==> src/rtl/cbm_sector_parser_if.sv <==
`default_nettype none
// ============================================================================
// Module      : cbm_sector_parser_if
// Description : Bundles the byte-stream inputs and the parsed-block outputs
//               of cbm_sector_parser.
//               master : upstream side. Drives enable, sync_active, byte_in,
//                        byte_valid and byte_error. Receives the results.
//               slave  : parser side. Receives the byte stream. Drives the
//                        header fields, the data stream and the status pulses.
// Revision    : 1.0 - initial release
// ============================================================================
interface cbm_sector_parser_if;
    logic        enable;
    logic        sync_active;
    logic [7:0]  byte_in;
    logic        byte_valid;
    logic        byte_error;

    logic        hdr_valid;
    logic        hdr_ok;
    logic [7:0]  hdr_track;
    logic [7:0]  hdr_sector;
    logic [15:0] hdr_id;
    logic [7:0]  data_out;
    logic        data_out_valid;
    logic [7:0]  data_index;
    logic        sector_done;
    logic        data_ok;
    logic        block_abort;
    logic        busy;

    modport master (
        output enable, sync_active, byte_in, byte_valid, byte_error,
        input  hdr_valid, hdr_ok, hdr_track, hdr_sector, hdr_id,
               data_out, data_out_valid, data_index,
               sector_done, data_ok, block_abort, busy
    );

    modport slave (
        input  enable, sync_active, byte_in, byte_valid, byte_error,
        output hdr_valid, hdr_ok, hdr_track, hdr_sector, hdr_id,
               data_out, data_out_valid, data_index,
               sector_done, data_ok, block_abort, busy
    );
endinterface
`default_nettype wire

==> src/rtl/cbm_sector_parser.sv <==
`default_nettype none
// ============================================================================
// Module      : cbm_sector_parser
// Description : Commodore sector framer. It takes bytes from the GCR decoder
//               and the level from the sync detector, and it recognises
//               header blocks (HDR_ID) and data blocks (DATA_ID). It checks
//               the XOR checksum of each block and reports the header fields,
//               the indexed sector data and per-block status.
// Ports       : clk, reset        - clock, synchronous active-high reset
//               bus (slave)       - enable, sync_active, byte_in/valid/error
//                                   in; hdr_*, data_*, sector_done, data_ok,
//                                   block_abort, busy out
// Revision    : 1.0 - initial release
// ============================================================================
module cbm_sector_parser #(
    parameter int         BLOCK_LEN = 256,
    parameter logic [7:0] HDR_ID    = 8'h08,
    parameter logic [7:0] DATA_ID   = 8'h07
) (
    input  wire logic           clk,
    input  wire logic           reset,
    cbm_sector_parser_if.slave  bus
);

    localparam logic [7:0] c_LAST_IDX = 8'(BLOCK_LEN - 1);

    typedef enum logic [2:0] {
        S_IDLE    = 3'd0,
        S_WAIT_ID = 3'd1,
        S_HDR     = 3'd2,
        S_DATA    = 3'd3,
        S_DCSUM   = 3'd4
    } state_t;

    state_t      r_state;
    logic        r_sync_q;
    logic [7:0]  r_cnt;       // the low 3 bits count header bytes; all 8 bits count data bytes
    logic [7:0]  r_xor;
    logic        r_err;
    logic [7:0]  r_csum_rx;
    logic [7:0]  r_sector_tmp;
    logic [7:0]  r_track_tmp;
    logic [7:0]  r_id2_tmp;

    logic        r_hdr_valid;
    logic        r_hdr_ok;
    logic [7:0]  r_hdr_track;
    logic [7:0]  r_hdr_sector;
    logic [15:0] r_hdr_id;
    logic [7:0]  r_data_out;
    logic        r_data_out_valid;
    logic [7:0]  r_data_index;
    logic        r_sector_done;
    logic        r_data_ok;
    logic        r_block_abort;

    logic        w_fall;
    logic        w_in_block;
    logic        w_err_any;
    logic [7:0]  w_xor_next;

    assign w_fall     = r_sync_q & ~bus.sync_active;
    assign w_in_block = (r_state == S_HDR) || (r_state == S_DATA) || (r_state == S_DCSUM);
    assign w_err_any  = r_err | bus.byte_error;
    assign w_xor_next = r_xor ^ bus.byte_in;

    always_ff @(posedge clk) begin
        if (reset) begin
            r_state          <= S_IDLE;
            r_sync_q         <= 1'b0;
            r_cnt            <= 8'd0;
            r_xor            <= 8'd0;
            r_err            <= 1'b0;
            r_csum_rx        <= 8'd0;
            r_sector_tmp     <= 8'd0;
            r_track_tmp      <= 8'd0;
            r_id2_tmp        <= 8'd0;
            r_hdr_valid      <= 1'b0;
            r_hdr_ok         <= 1'b0;
            r_hdr_track      <= 8'd0;
            r_hdr_sector     <= 8'd0;
            r_hdr_id         <= 16'd0;
            r_data_out       <= 8'd0;
            r_data_out_valid <= 1'b0;
            r_data_index     <= 8'd0;
            r_sector_done    <= 1'b0;
            r_data_ok        <= 1'b0;
            r_block_abort    <= 1'b0;
        end else begin
            // Pulses default low. This also drives them to 0 while enable is low.
            r_hdr_valid      <= 1'b0;
            r_data_out_valid <= 1'b0;
            r_sector_done    <= 1'b0;
            r_block_abort    <= 1'b0;

            if (bus.enable) begin
                r_sync_q <= bus.sync_active;

                if (w_fall) begin
                    // A new sync has ended. Any byte in this cycle is sync
                    // residue and is dropped.
                    if (w_in_block) begin
                        r_block_abort <= 1'b1;
                    end
                    r_state <= S_WAIT_ID;
                end else if (bus.sync_active && w_in_block) begin
                    r_block_abort <= 1'b1;
                    r_state       <= S_IDLE;
                end else if (bus.byte_valid) begin
                    case (r_state)
                        S_WAIT_ID: begin
                            // The ID byte is not part of the checksum, but its
                            // decode error still counts toward the block.
                            r_cnt <= 8'd0;
                            r_xor <= 8'd0;
                            r_err <= bus.byte_error;
                            if (bus.byte_in == HDR_ID) begin
                                r_state <= S_HDR;
                            end else if (bus.byte_in == DATA_ID) begin
                                r_state <= S_DATA;
                            end else begin
                                r_block_abort <= 1'b1;
                                r_state       <= S_IDLE;
                            end
                        end

                        S_HDR: begin
                            r_err <= w_err_any;
                            r_cnt <= r_cnt + 8'd1;
                            case (r_cnt[2:0])
                                3'd0: r_csum_rx <= bus.byte_in;
                                3'd1: begin
                                    r_sector_tmp <= bus.byte_in;
                                    r_xor        <= w_xor_next;
                                end
                                3'd2: begin
                                    r_track_tmp <= bus.byte_in;
                                    r_xor       <= w_xor_next;
                                end
                                3'd3: begin
                                    r_id2_tmp <= bus.byte_in;
                                    r_xor     <= w_xor_next;
                                end
                                default: begin
                                    // The fifth byte is id1. The block is complete.
                                    r_hdr_valid  <= 1'b1;
                                    r_hdr_ok     <= (r_csum_rx == w_xor_next) && !w_err_any;
                                    r_hdr_track  <= r_track_tmp;
                                    r_hdr_sector <= r_sector_tmp;
                                    r_hdr_id     <= {bus.byte_in, r_id2_tmp};
                                    r_state      <= S_IDLE;
                                end
                            endcase
                        end

                        S_DATA: begin
                            r_data_out       <= bus.byte_in;
                            r_data_index     <= r_cnt;
                            r_data_out_valid <= 1'b1;
                            r_xor            <= w_xor_next;
                            r_err            <= w_err_any;
                            r_cnt            <= r_cnt + 8'd1;
                            if (r_cnt == c_LAST_IDX) begin
                                r_state <= S_DCSUM;
                            end
                        end

                        S_DCSUM: begin
                            r_sector_done <= 1'b1;
                            r_data_ok     <= (bus.byte_in == r_xor) && !w_err_any;
                            r_state       <= S_IDLE;
                        end

                        default: begin
                            // Bytes in IDLE, such as 0x0F gap padding, are ignored.
                            r_state <= S_IDLE;
                        end
                    endcase
                end
            end
        end
    end

    assign bus.hdr_valid      = r_hdr_valid;
    assign bus.hdr_ok         = r_hdr_ok;
    assign bus.hdr_track      = r_hdr_track;
    assign bus.hdr_sector     = r_hdr_sector;
    assign bus.hdr_id         = r_hdr_id;
    assign bus.data_out       = r_data_out;
    assign bus.data_out_valid = r_data_out_valid;
    assign bus.data_index     = r_data_index;
    assign bus.sector_done    = r_sector_done;
    assign bus.data_ok        = r_data_ok;
    assign bus.block_abort    = r_block_abort;
    assign bus.busy           = w_in_block;

endmodule
`default_nettype wire

==> src/flat_wrapper.sv <==
// flat-port wrapper written by rule: the top's interface ports become plain ports
module cbm_sector_parser_flat 
#(
    parameter int         BLOCK_LEN = 256,
    parameter logic [7:0] HDR_ID    = 8'h08,
    parameter logic [7:0] DATA_ID   = 8'h07
)
  (clk, reset, bus_enable, bus_sync_active, bus_byte_in, bus_byte_valid, bus_byte_error, bus_hdr_valid, bus_hdr_ok, bus_hdr_track, bus_hdr_sector, bus_hdr_id, bus_data_out, bus_data_out_valid, bus_data_index, bus_sector_done, bus_data_ok, bus_block_abort, bus_busy);
  cbm_sector_parser_if bus_i ();
  input  wire logic clk;
  input  wire logic reset;
  input wire logic [$bits(bus_i.enable)-1:0] bus_enable;
  input wire logic [$bits(bus_i.sync_active)-1:0] bus_sync_active;
  input wire logic [$bits(bus_i.byte_in)-1:0] bus_byte_in;
  input wire logic [$bits(bus_i.byte_valid)-1:0] bus_byte_valid;
  input wire logic [$bits(bus_i.byte_error)-1:0] bus_byte_error;
  output wire logic [$bits(bus_i.hdr_valid)-1:0] bus_hdr_valid;
  output wire logic [$bits(bus_i.hdr_ok)-1:0] bus_hdr_ok;
  output wire logic [$bits(bus_i.hdr_track)-1:0] bus_hdr_track;
  output wire logic [$bits(bus_i.hdr_sector)-1:0] bus_hdr_sector;
  output wire logic [$bits(bus_i.hdr_id)-1:0] bus_hdr_id;
  output wire logic [$bits(bus_i.data_out)-1:0] bus_data_out;
  output wire logic [$bits(bus_i.data_out_valid)-1:0] bus_data_out_valid;
  output wire logic [$bits(bus_i.data_index)-1:0] bus_data_index;
  output wire logic [$bits(bus_i.sector_done)-1:0] bus_sector_done;
  output wire logic [$bits(bus_i.data_ok)-1:0] bus_data_ok;
  output wire logic [$bits(bus_i.block_abort)-1:0] bus_block_abort;
  output wire logic [$bits(bus_i.busy)-1:0] bus_busy;
  assign bus_i.enable = bus_enable;
  assign bus_i.sync_active = bus_sync_active;
  assign bus_i.byte_in = bus_byte_in;
  assign bus_i.byte_valid = bus_byte_valid;
  assign bus_i.byte_error = bus_byte_error;
  assign bus_hdr_valid = bus_i.hdr_valid;
  assign bus_hdr_ok = bus_i.hdr_ok;
  assign bus_hdr_track = bus_i.hdr_track;
  assign bus_hdr_sector = bus_i.hdr_sector;
  assign bus_hdr_id = bus_i.hdr_id;
  assign bus_data_out = bus_i.data_out;
  assign bus_data_out_valid = bus_i.data_out_valid;
  assign bus_data_index = bus_i.data_index;
  assign bus_sector_done = bus_i.sector_done;
  assign bus_data_ok = bus_i.data_ok;
  assign bus_block_abort = bus_i.block_abort;
  assign bus_busy = bus_i.busy;
  cbm_sector_parser #(.BLOCK_LEN(BLOCK_LEN), .HDR_ID(HDR_ID), .DATA_ID(DATA_ID)) u_core (.clk(clk), .reset(reset), .bus(bus_i));
endmodule
==> config.mk <==
export PLATFORM = asap7
export DESIGN_NAME = cbm_sector_parser_flat
export DESIGN_NICKNAME = d
export VERILOG_FILES = /design/src/rtl/cbm_sector_parser_if.sv /design/src/rtl/cbm_sector_parser.sv /design/src/flat_wrapper.sv
export SDC_FILE = /design/constraint.sdc
export NUM_CORES = 1
export LEC_CHECK = 0
export BUFFER_PORTS_ARGS = -buffer_cell BUFx2_ASAP7_75t_R
export CAP_MARGIN = 20
export CORE_ASPECT_RATIO = 0.9
export CORE_MARGIN = 1
export CORE_UTILIZATION = 40
export CORNER = TC
export DETAILED_ROUTE_END_ITERATION = 16
export PLACE_DENSITY = 0.57
export SYNTH_ARGS = -nofsm -noshare
export SYNTH_HDL_FRONTEND = slang
export SYNTH_SLANG_ARGS = --single-unit
==> constraint.sdc <==
# times in ps, capacitances in fF
create_clock -name clk -period 370 [get_ports clk]
set_clock_uncertainty 20 [all_clocks]
set_input_delay 74 -clock clk [delete_from_list [all_inputs] [get_ports clk]]
set_output_delay 74 -clock clk [all_outputs]
set_load 3 [all_outputs]
==> results of run 1 <==
-- cells in the final DEF (no fill, tap or decap), types with 8 or more instances in the layout --
cell                  count
NAND2x1_ASAP7_75t_R      99
BUFx3_ASAP7_75t_R        14
OR3x1_ASAP7_75t_R         9
OA211x2_ASAP7_75t_R      84
DFFHQNx1_ASAP7_75t_R    106
AO21x1_ASAP7_75t_R        8
BUFx2_ASAP7_75t_R        70
AND3x1_ASAP7_75t_R       18
INVx1_ASAP7_75t_R       101
AO32x1_ASAP7_75t_R        9
OAI21x1_ASAP7_75t_R       9
OR4x1_ASAP7_75t_R         8
BUFx4_ASAP7_75t_R         9
XNOR2x2_ASAP7_75t_R      13
-- metrics by stage --
stage / worst slack [ps] / cells / util [%] / power [mW]
after floorplan: 52.0 / 551 / - / 0.387
after global placement: 17.1 / 685 / 44.1 / 0.393
after detailed placement: 15.1 / 685 / 44.1 / 0.393
after CTS: 0.146 / 701 / 45.3 / 0.593
after global routing: 0.392 / 702 / 45.4 / 0.603
final: 13.6 / 702 / 45.4 / 0.589
-- critical path, delay by kind of cell (launching register included) --
| family | cells | cell delay [ps] |
|---|---|---|
| buffers and inverters | 2 | 61 |
| DFF | 1 | 86 |
| and+or+nand+nor | 2 | 46 |
-- layout make-up --
| class | instances | area, sq um | area share (%) |
|---|---|---|---|
| clock buffers | 15 | 1.94 | 2.46 |
| clock inverters | 1 | 0.117 | 0.148 |
| inverters | 104 | 4.59 | 5.83 |
| multi-input cells | 296 | 31.3 | 39.8 |
| flip-flops and latches | 107 | 31.2 | 39.6 |
| well taps | 92 | 2.68 | 3.40 |
| repair buffers | 87 | 6.91 | 8.77 |
-- power groups by stage --
stage | registers, mW | logic [mW] | clock network (mW)
global placement | 0.358 | 0.0349 | 0
CTS | 0.343 | 0.0351 | 0.215
finish | 0.343 | 0.0350 | 0.211
global route | 0.343 | 0.0369 | 0.224
detailed placement | 0.358 | 0.0349 | 0
floorplan | 0.357 | 0.0294 | 0
-- cell usage after synthesis (all sizes together), types with 3 or more instances --
| master | n |
|---|---|
| XNOR2 | 14 |
| AND2 | 5 |
| NOR2 | 4 |
| OR2 | 3 |
| AOI21 | 5 |
| AO21 | 8 |
| NAND2 | 100 |
| DFFHQN | 107 |
| OAI21 | 9 |
| OR4 | 9 |
| XOR2 | 3 |
| OR5 | 5 |
| AND3 | 18 |
| AO32 | 10 |
| OA211 | 84 |
| INV | 104 |
| BUF | 44 |
| OR3 | 9 |
-- metal layers --
layer | global-route usage [%] | part of all wire, % | up-vias
M3 | 12.7 | 45 | 201
M2 | 17.1 | 45 | 2572
M5 | 1.91 | 2.7 | 0
M7 | 0 | 0 | -
M6 | 0 | 0 | 0
M4 | 2.76 | 7.2 | 45
M1 | - | - | 1912
-- final timing paths --
check | start | cells past startpoint | end
min | bus_byte_error | 2 | u_core.r_err$_SDFFE_PP0P_
max | u_core.r_state[2]$_SDFFE_PP0P_ | 4 | bus_busy
max reg2reg | u_core.r_state[0]$_SDFFE_PP0P_ | 7 | u_core.bus.hdr_id[15]$_SDFFE_PP0P_
min reg2reg | u_core.r_err$_SDFFE_PP0P_ | 2 | u_core.r_err$_SDFFE_PP0P_
-- cells by family after synthesis --
logic type	Yosys count	synth area share [%]
AND/OR/NAND/NOR	157	20.2
AO/OA/AOI/OAI	122	20.1
XOR/XNOR	17	3.86
flip-flops	107	43.9
buffers and inverters	148	11.9
-- timing repair --
item	CTS	global route
gates resized for setup	0	1
setup buffers	0	1
endpoints found under the setup margin	0	1
==> impl_metrics.ini, run 1 <==
[route]
detail_route.wirelength.m2_um = 593
detail_route.wirelength_um = 1320
avgRoutedWirePerCell_um = 1.88
antenna_violating_nets_post_route = 0
drc = 0
m4WireLength_um = 95
detailroute.via_count = 4730
detailed_route_iter0_violations = 107
m3WireLength_um = 595
firstDrtPassIters = 3
post_drt_via_cell_ratio = 6.74

[timing]
worst_slew_pin_slew_ps = 91.2
max-slew-margin-rel_pct = 71.5
final_max_slew_viol_count = 0
final-hold-violation-count = 0
tns_ps = 0
holdWs_ps = 11.4
setup_viol_count_final = 0
min_period_over_period_pct = 96.3
max_freq_ghz = 2.81
grt_setup_unrepaired = no
finalCriticalPeriod_ps = 356

[placement]
place_congestion = 0.520
postPlaceCellArea_sq_um = 76.6
dp_hpwl_um = 901
io_buffers = 68

[cts]
cts_buffers = 9
cts_tree = done
cts_hold_buffers = 0
clock_sink_count = 107
cts.root.buffer_cell = BUFx4_ASAP7_75t_R
h-tree-depth = 3
cts.reportedPaths.clkPinSlew_ps = 29
number_of_buffers_on_the_longest_clock_path = 2
insertion_delay_ps = 67

[logic_synthesis]
postSynthCellCount = 551
post-synth-top-area-fraction_pct = 43.9
syn_area_sq_um = 71.0
ys_seq_area_share_pct = 43.9
yosysWarningCount = 1
synth_area_leaders = DFFHQNx1_ASAP7_75t_R (44%), OA211x2_ASAP7_75t_R (14%), NAND2x1_ASAP7_75t_R (12%)
ffs_w_async_s_r_synth_pct = 0
synth_top_flop_cell = DFFHQNx1_ASAP7_75t_R
synthesis.area_per_instance_sq_um = 0.129
ys_types = 35
yosysTopAreaCell = DFFHQNx1_ASAP7_75t_R
ys_ff_latch = 107
postSynthNetCount = 565

[worst_setup_path]
crit_path_max_incr_delay_ps = 86
critical_path.endpoint_type = output pin
crit_type = flop to output pin
cp-start-kind = flop
regToRegSetupSlack_ps = 25
crit_slowest_cell = DFFHQNx2_ASAP7_75t_R
critPathArrivalTime_ps = 262
cp_cell_sequence = NAND2x1 > BUFx3 > NAND2x1 > BUFx2
critPathRequiredTime_ps = 276
cp_max_fo = 10
critical-path-top-cell-by-count = NAND2x1_ASAP7_75t_R

[pwr]
pwr-share-comb_pct = 5.9
max-vdd-ir-drop_v = 0.00327
share_clk_of_total_power_pct = 35.8
power.switching_fraction_pct = 22.9
p_leak_nw = 77.1
p_per_area_nw_per_um2 = 7470
power_report.internal_total_mw = 0.454
p_seq_share_pct = 58.3
power.switching_mw = 0.135

[floorplanning]
die_y_um = 14.6
boundaryPins = 69
placementRows = 46
initial_core_util_pct = 40.9
floorplan.die.width_um = 16.0
die_footprint_sq_um = 235
fp.coreArea_sq_um = 174

[global_route]
number_of_global_route_vias_before_repair = 4302
globalRoute.totalOverflow = 0
grt_first_pass_wirelength_um = 2140
gr-usage-all-layers_pct = 7.04
grt_max_degree = 84

[final_layout]
final_design_area_no_fill_sq_um = 78.8
number_of_flip_flops_in_the_largest_register = 16
final_nets = 619
antenna_cells_inserted = 0
final_layout_size_suffix_gt1_share_pct = 36.2
syn2layout_area_growth_pct = 10.9
final.fill_count = 885

[min_path]
holdCritPathClass = primary input to flop

[job]
drv_cap = 0

[run_status]
outcome = complete, no violations
Note: power is estimated with default switching activity, not from simulation.
==> run 2: changes to the inputs <==
--- a/config.mk
+++ b/config.mk
@@ -14,3 +14,2 @@
 export DETAILED_ROUTE_END_ITERATION = 16
-export PLACE_DENSITY = 0.57
 export SYNTH_ARGS = -nofsm -noshare
==> constraint.sdc (replaced) <==
# times in ps, capacitances in fF
create_clock -name clk -period 370 [get_ports clk]
set_clock_uncertainty 20 [all_clocks]
set_input_delay 37 -clock clk [delete_from_list [all_inputs] [get_ports clk]]
set_output_delay 37 -clock clk [all_outputs]
set_load 3 [all_outputs]
==> run 2 against run 1 <==
  * Via count decreased by 0.38%
  * Utilization grew 0.75 points
  * Count of clock-buffer cells in the layout shrank 3
  * Power is 2.4% higher
  * Critical path depth grew 2
  * Highest routed layer unchanged
==> impl_metrics.ini, run 2 (same netlist as run 1, synthesis figures left out) <==
[min_path]
holdCritPathClass = primary input to flop
hold_depth = 4
min_delay_worst_endpoint = u_core.r_err$_SDFFE_PP0P_
hold_path.startpoint = bus_byte_error

[pwr]
max-vdd-ir-drop_v = 0.00200
p_leak_nw = 77.3
p_per_area_nw_per_um2 = 7530
total_power_mw = 0.603

[cts]
cts.reportedPaths.clkPinSlew_ps = 33
cts.root.buffer_cell = BUFx4_ASAP7_75t_R
postCtsSetupRepairBufs = 0
cts_tree = done
h-tree-depth = 3
cts_resized = 0
cts_buffers = 9
number_of_buffers_on_the_longest_clock_path = 2
clock_sink_count = 107
cts_hold_buffers = 18
insertion_delay_ps = 68

[timing]
min_period_over_period_pct = 95.1
max_freq_ghz = 2.84
max-slew-margin-rel_pct = 52.8
grt_setup_unrepaired = no
final_max_slew_viol_count = 0
worst_slew_pin_slew_ps = 151
setup_viol_count_final = 0
holdWs_ps = 6.57
tns_ps = 0
finalCriticalPeriod_ps = 352
final-hold-violation-count = 0
final.setup.worst_slack_ps = 18.0

[worst_setup_path]
crit_slowest_cell = OR3x1_ASAP7_75t_R
critical-path-top-delay-family = simple AND/OR/NAND/NOR gates
critPathArrivalTime_ps = 387
critical_path.reg2reg.endpoint = u_core.r_sector_tmp[3]$_SDFFE_PP0P_
r2r.worst_path.cells = 6
critical_path.endpoint_type = flop
critPathRequiredTime_ps = 405
crit_type = flop to flop
regToRegSetupSlack_ps = 18
crit_path_max_incr_delay_ps = 77
worstReg2RegStart = u_core.r_state[1]$_SDFFE_PP0P_
critical_path_buf_inv_count = 1
cp_max_fo = 16
cp-start-kind = flop
cp_cell_sequence = INVx2 > NAND2x1 > OR4x1 > OR3x1 > NAND2x1 > OA211x2
critical-path-top-cell-by-count = NAND2x1_ASAP7_75t_R

[route]
post_drt_via_cell_ratio = 6.58
detailed_route_iter0_violations = 105
detailroute.via_count = 4712
firstDrtPassIters = 4
detail_route.wirelength_um = 1330
antenna_violating_nets_post_route = 0
drc = 0
avgRoutedWirePerCell_um = 1.85

[global_route]
grt_max_degree = 54
grt_first_pass_wirelength_um = 2130
number_of_global_route_vias_before_repair = 4380
gr-usage-all-layers_pct = 7.01
globalRoute.totalOverflow = 0

[final_layout]
number_of_flip_flops_in_the_largest_register = 16
most-common-layout-cells = DFFHQNx1_ASAP7_75t_R (107), INVx1_ASAP7_75t_R (101), NAND2x1_ASAP7_75t_R (99)
antenna_cells_inserted = 0
final_layout_size_suffix_gt1_share_pct = 37.5
syn2layout_area_growth_pct = 12.8
final_common_cell = DFFHQNx1_ASAP7_75t_R
final_design_area_no_fill_sq_um = 80.1
final_nets = 633

[placement]
postPlaceCellArea_sq_um = 76.2
pre_cts_ws_ps = 23.3
place_congestion = 0.535
io_buffers = 68
dp_hpwl_um = 909

[floorplanning]
die_footprint_sq_um = 235
boundaryPins = 69
fp.coreArea_sq_um = 174
initial_core_util_pct = 40.9
floorplan.die.width_um = 16.0
placementRows = 46
die_y_um = 14.6

[run_status]
outcome = complete, no violations

[job]
drv_cap = 0
==> run 2: cell types whose count changed in the layout (fill, tap and decap cells not counted) <==
cell                      before  now
BUFx3_ASAP7_75t_R             14   13
INVx6_ASAP7_75t_R              1    0
BUFx4f_ASAP7_75t_R             2    0
BUFx2_ASAP7_75t_R             70   86
BUFx6f_ASAP7_75t_R             5    2
CKINVDCx5p33_ASAP7_75t_R       0    2
DFFHQNx2_ASAP7_75t_R           1    0
INVx5_ASAP7_75t_R              0    1
BUFx10_ASAP7_75t_R             1    2
INVx3_ASAP7_75t_R              0    1
DFFHQNx1_ASAP7_75t_R         106  107
==> run 2: final cells by class <==
cell class / count / area (sq um)
Timing Repair Buffer: 101 / 7.70
Multi-Input combinational cell: 296 / 31.3
Clock buffer: 12 / 1.76
Tap cell: 92 / 2.68
Fill cell: 876 / 93.6
Sequential cell: 107 / 31.2
Clock inverter: 4 / 0.816
Inverter: 104 / 4.59
==> run 2: power by group <==
part	switching, mW	total (mW)	internal [mW]	leakage, nW
clock network	0.122	0.222	0.100	2.89
logic	0.0227	0.0387	0.0159	51.0
registers	0.00133	0.342	0.341	23.4
==> run 2: worst max-delay path by stage <==
stage | start | end | cells past startpoint | slack (ps)
2_1_floorplan | u_core.r_state[0]$_SDFFE_PP0P_ | u_core.bus.hdr_id[11]$_SDFFE_PP0P_ | 8 | 55
3_3_place_gp | u_core.r_state[1]$_SDFFE_PP0P_ | u_core.r_sector_tmp[4]$_SDFFE_PP0P_ | 6 | 31
3_5_place_dp | u_core.r_state[1]$_SDFFE_PP0P_ | u_core.r_sector_tmp[3]$_SDFFE_PP0P_ | 6 | 23
4_1_cts | u_core.r_state[1]$_SDFFE_PP0P_ | u_core.r_sector_tmp[3]$_SDFFE_PP0P_ | 6 | 20
5_1_grt | u_core.r_state[1]$_SDFFE_PP0P_ | u_core.r_sector_tmp[1]$_SDFFE_PP0P_ | 6 | 6
6_report | u_core.r_state[1]$_SDFFE_PP0P_ | u_core.r_sector_tmp[3]$_SDFFE_PP0P_ | 6 | 18
==> run 2: per-stage QoR <==
step                      instances  utilization, %
after floorplan                 551               -
after global placement          682            43.9
after detailed placement        682            43.9
after CTS                       716            46.1
after global routing            716            46.1
final                           716            46.1
==> run 2: layer usage <==
metal	global-route usage (%)	wire, um	up-vias	part of all wire [%]
M5	2.49	39	0	2.9
M6	0	0	0	0
M7	0	0	-	0
M3	12.7	581	199	44
M4	2.15	97	49	7.3
M1	-	-	1940	-
M2	17.0	606	2524	46
==> run 2: worst min-delay path, stage by stage <==
cell	delay (ps)
BUFx2_ASAP7_75t_R	15
BUFx2_ASAP7_75t_R	19
BUFx2_ASAP7_75t_R	19
AO32x1_ASAP7_75t_R	23
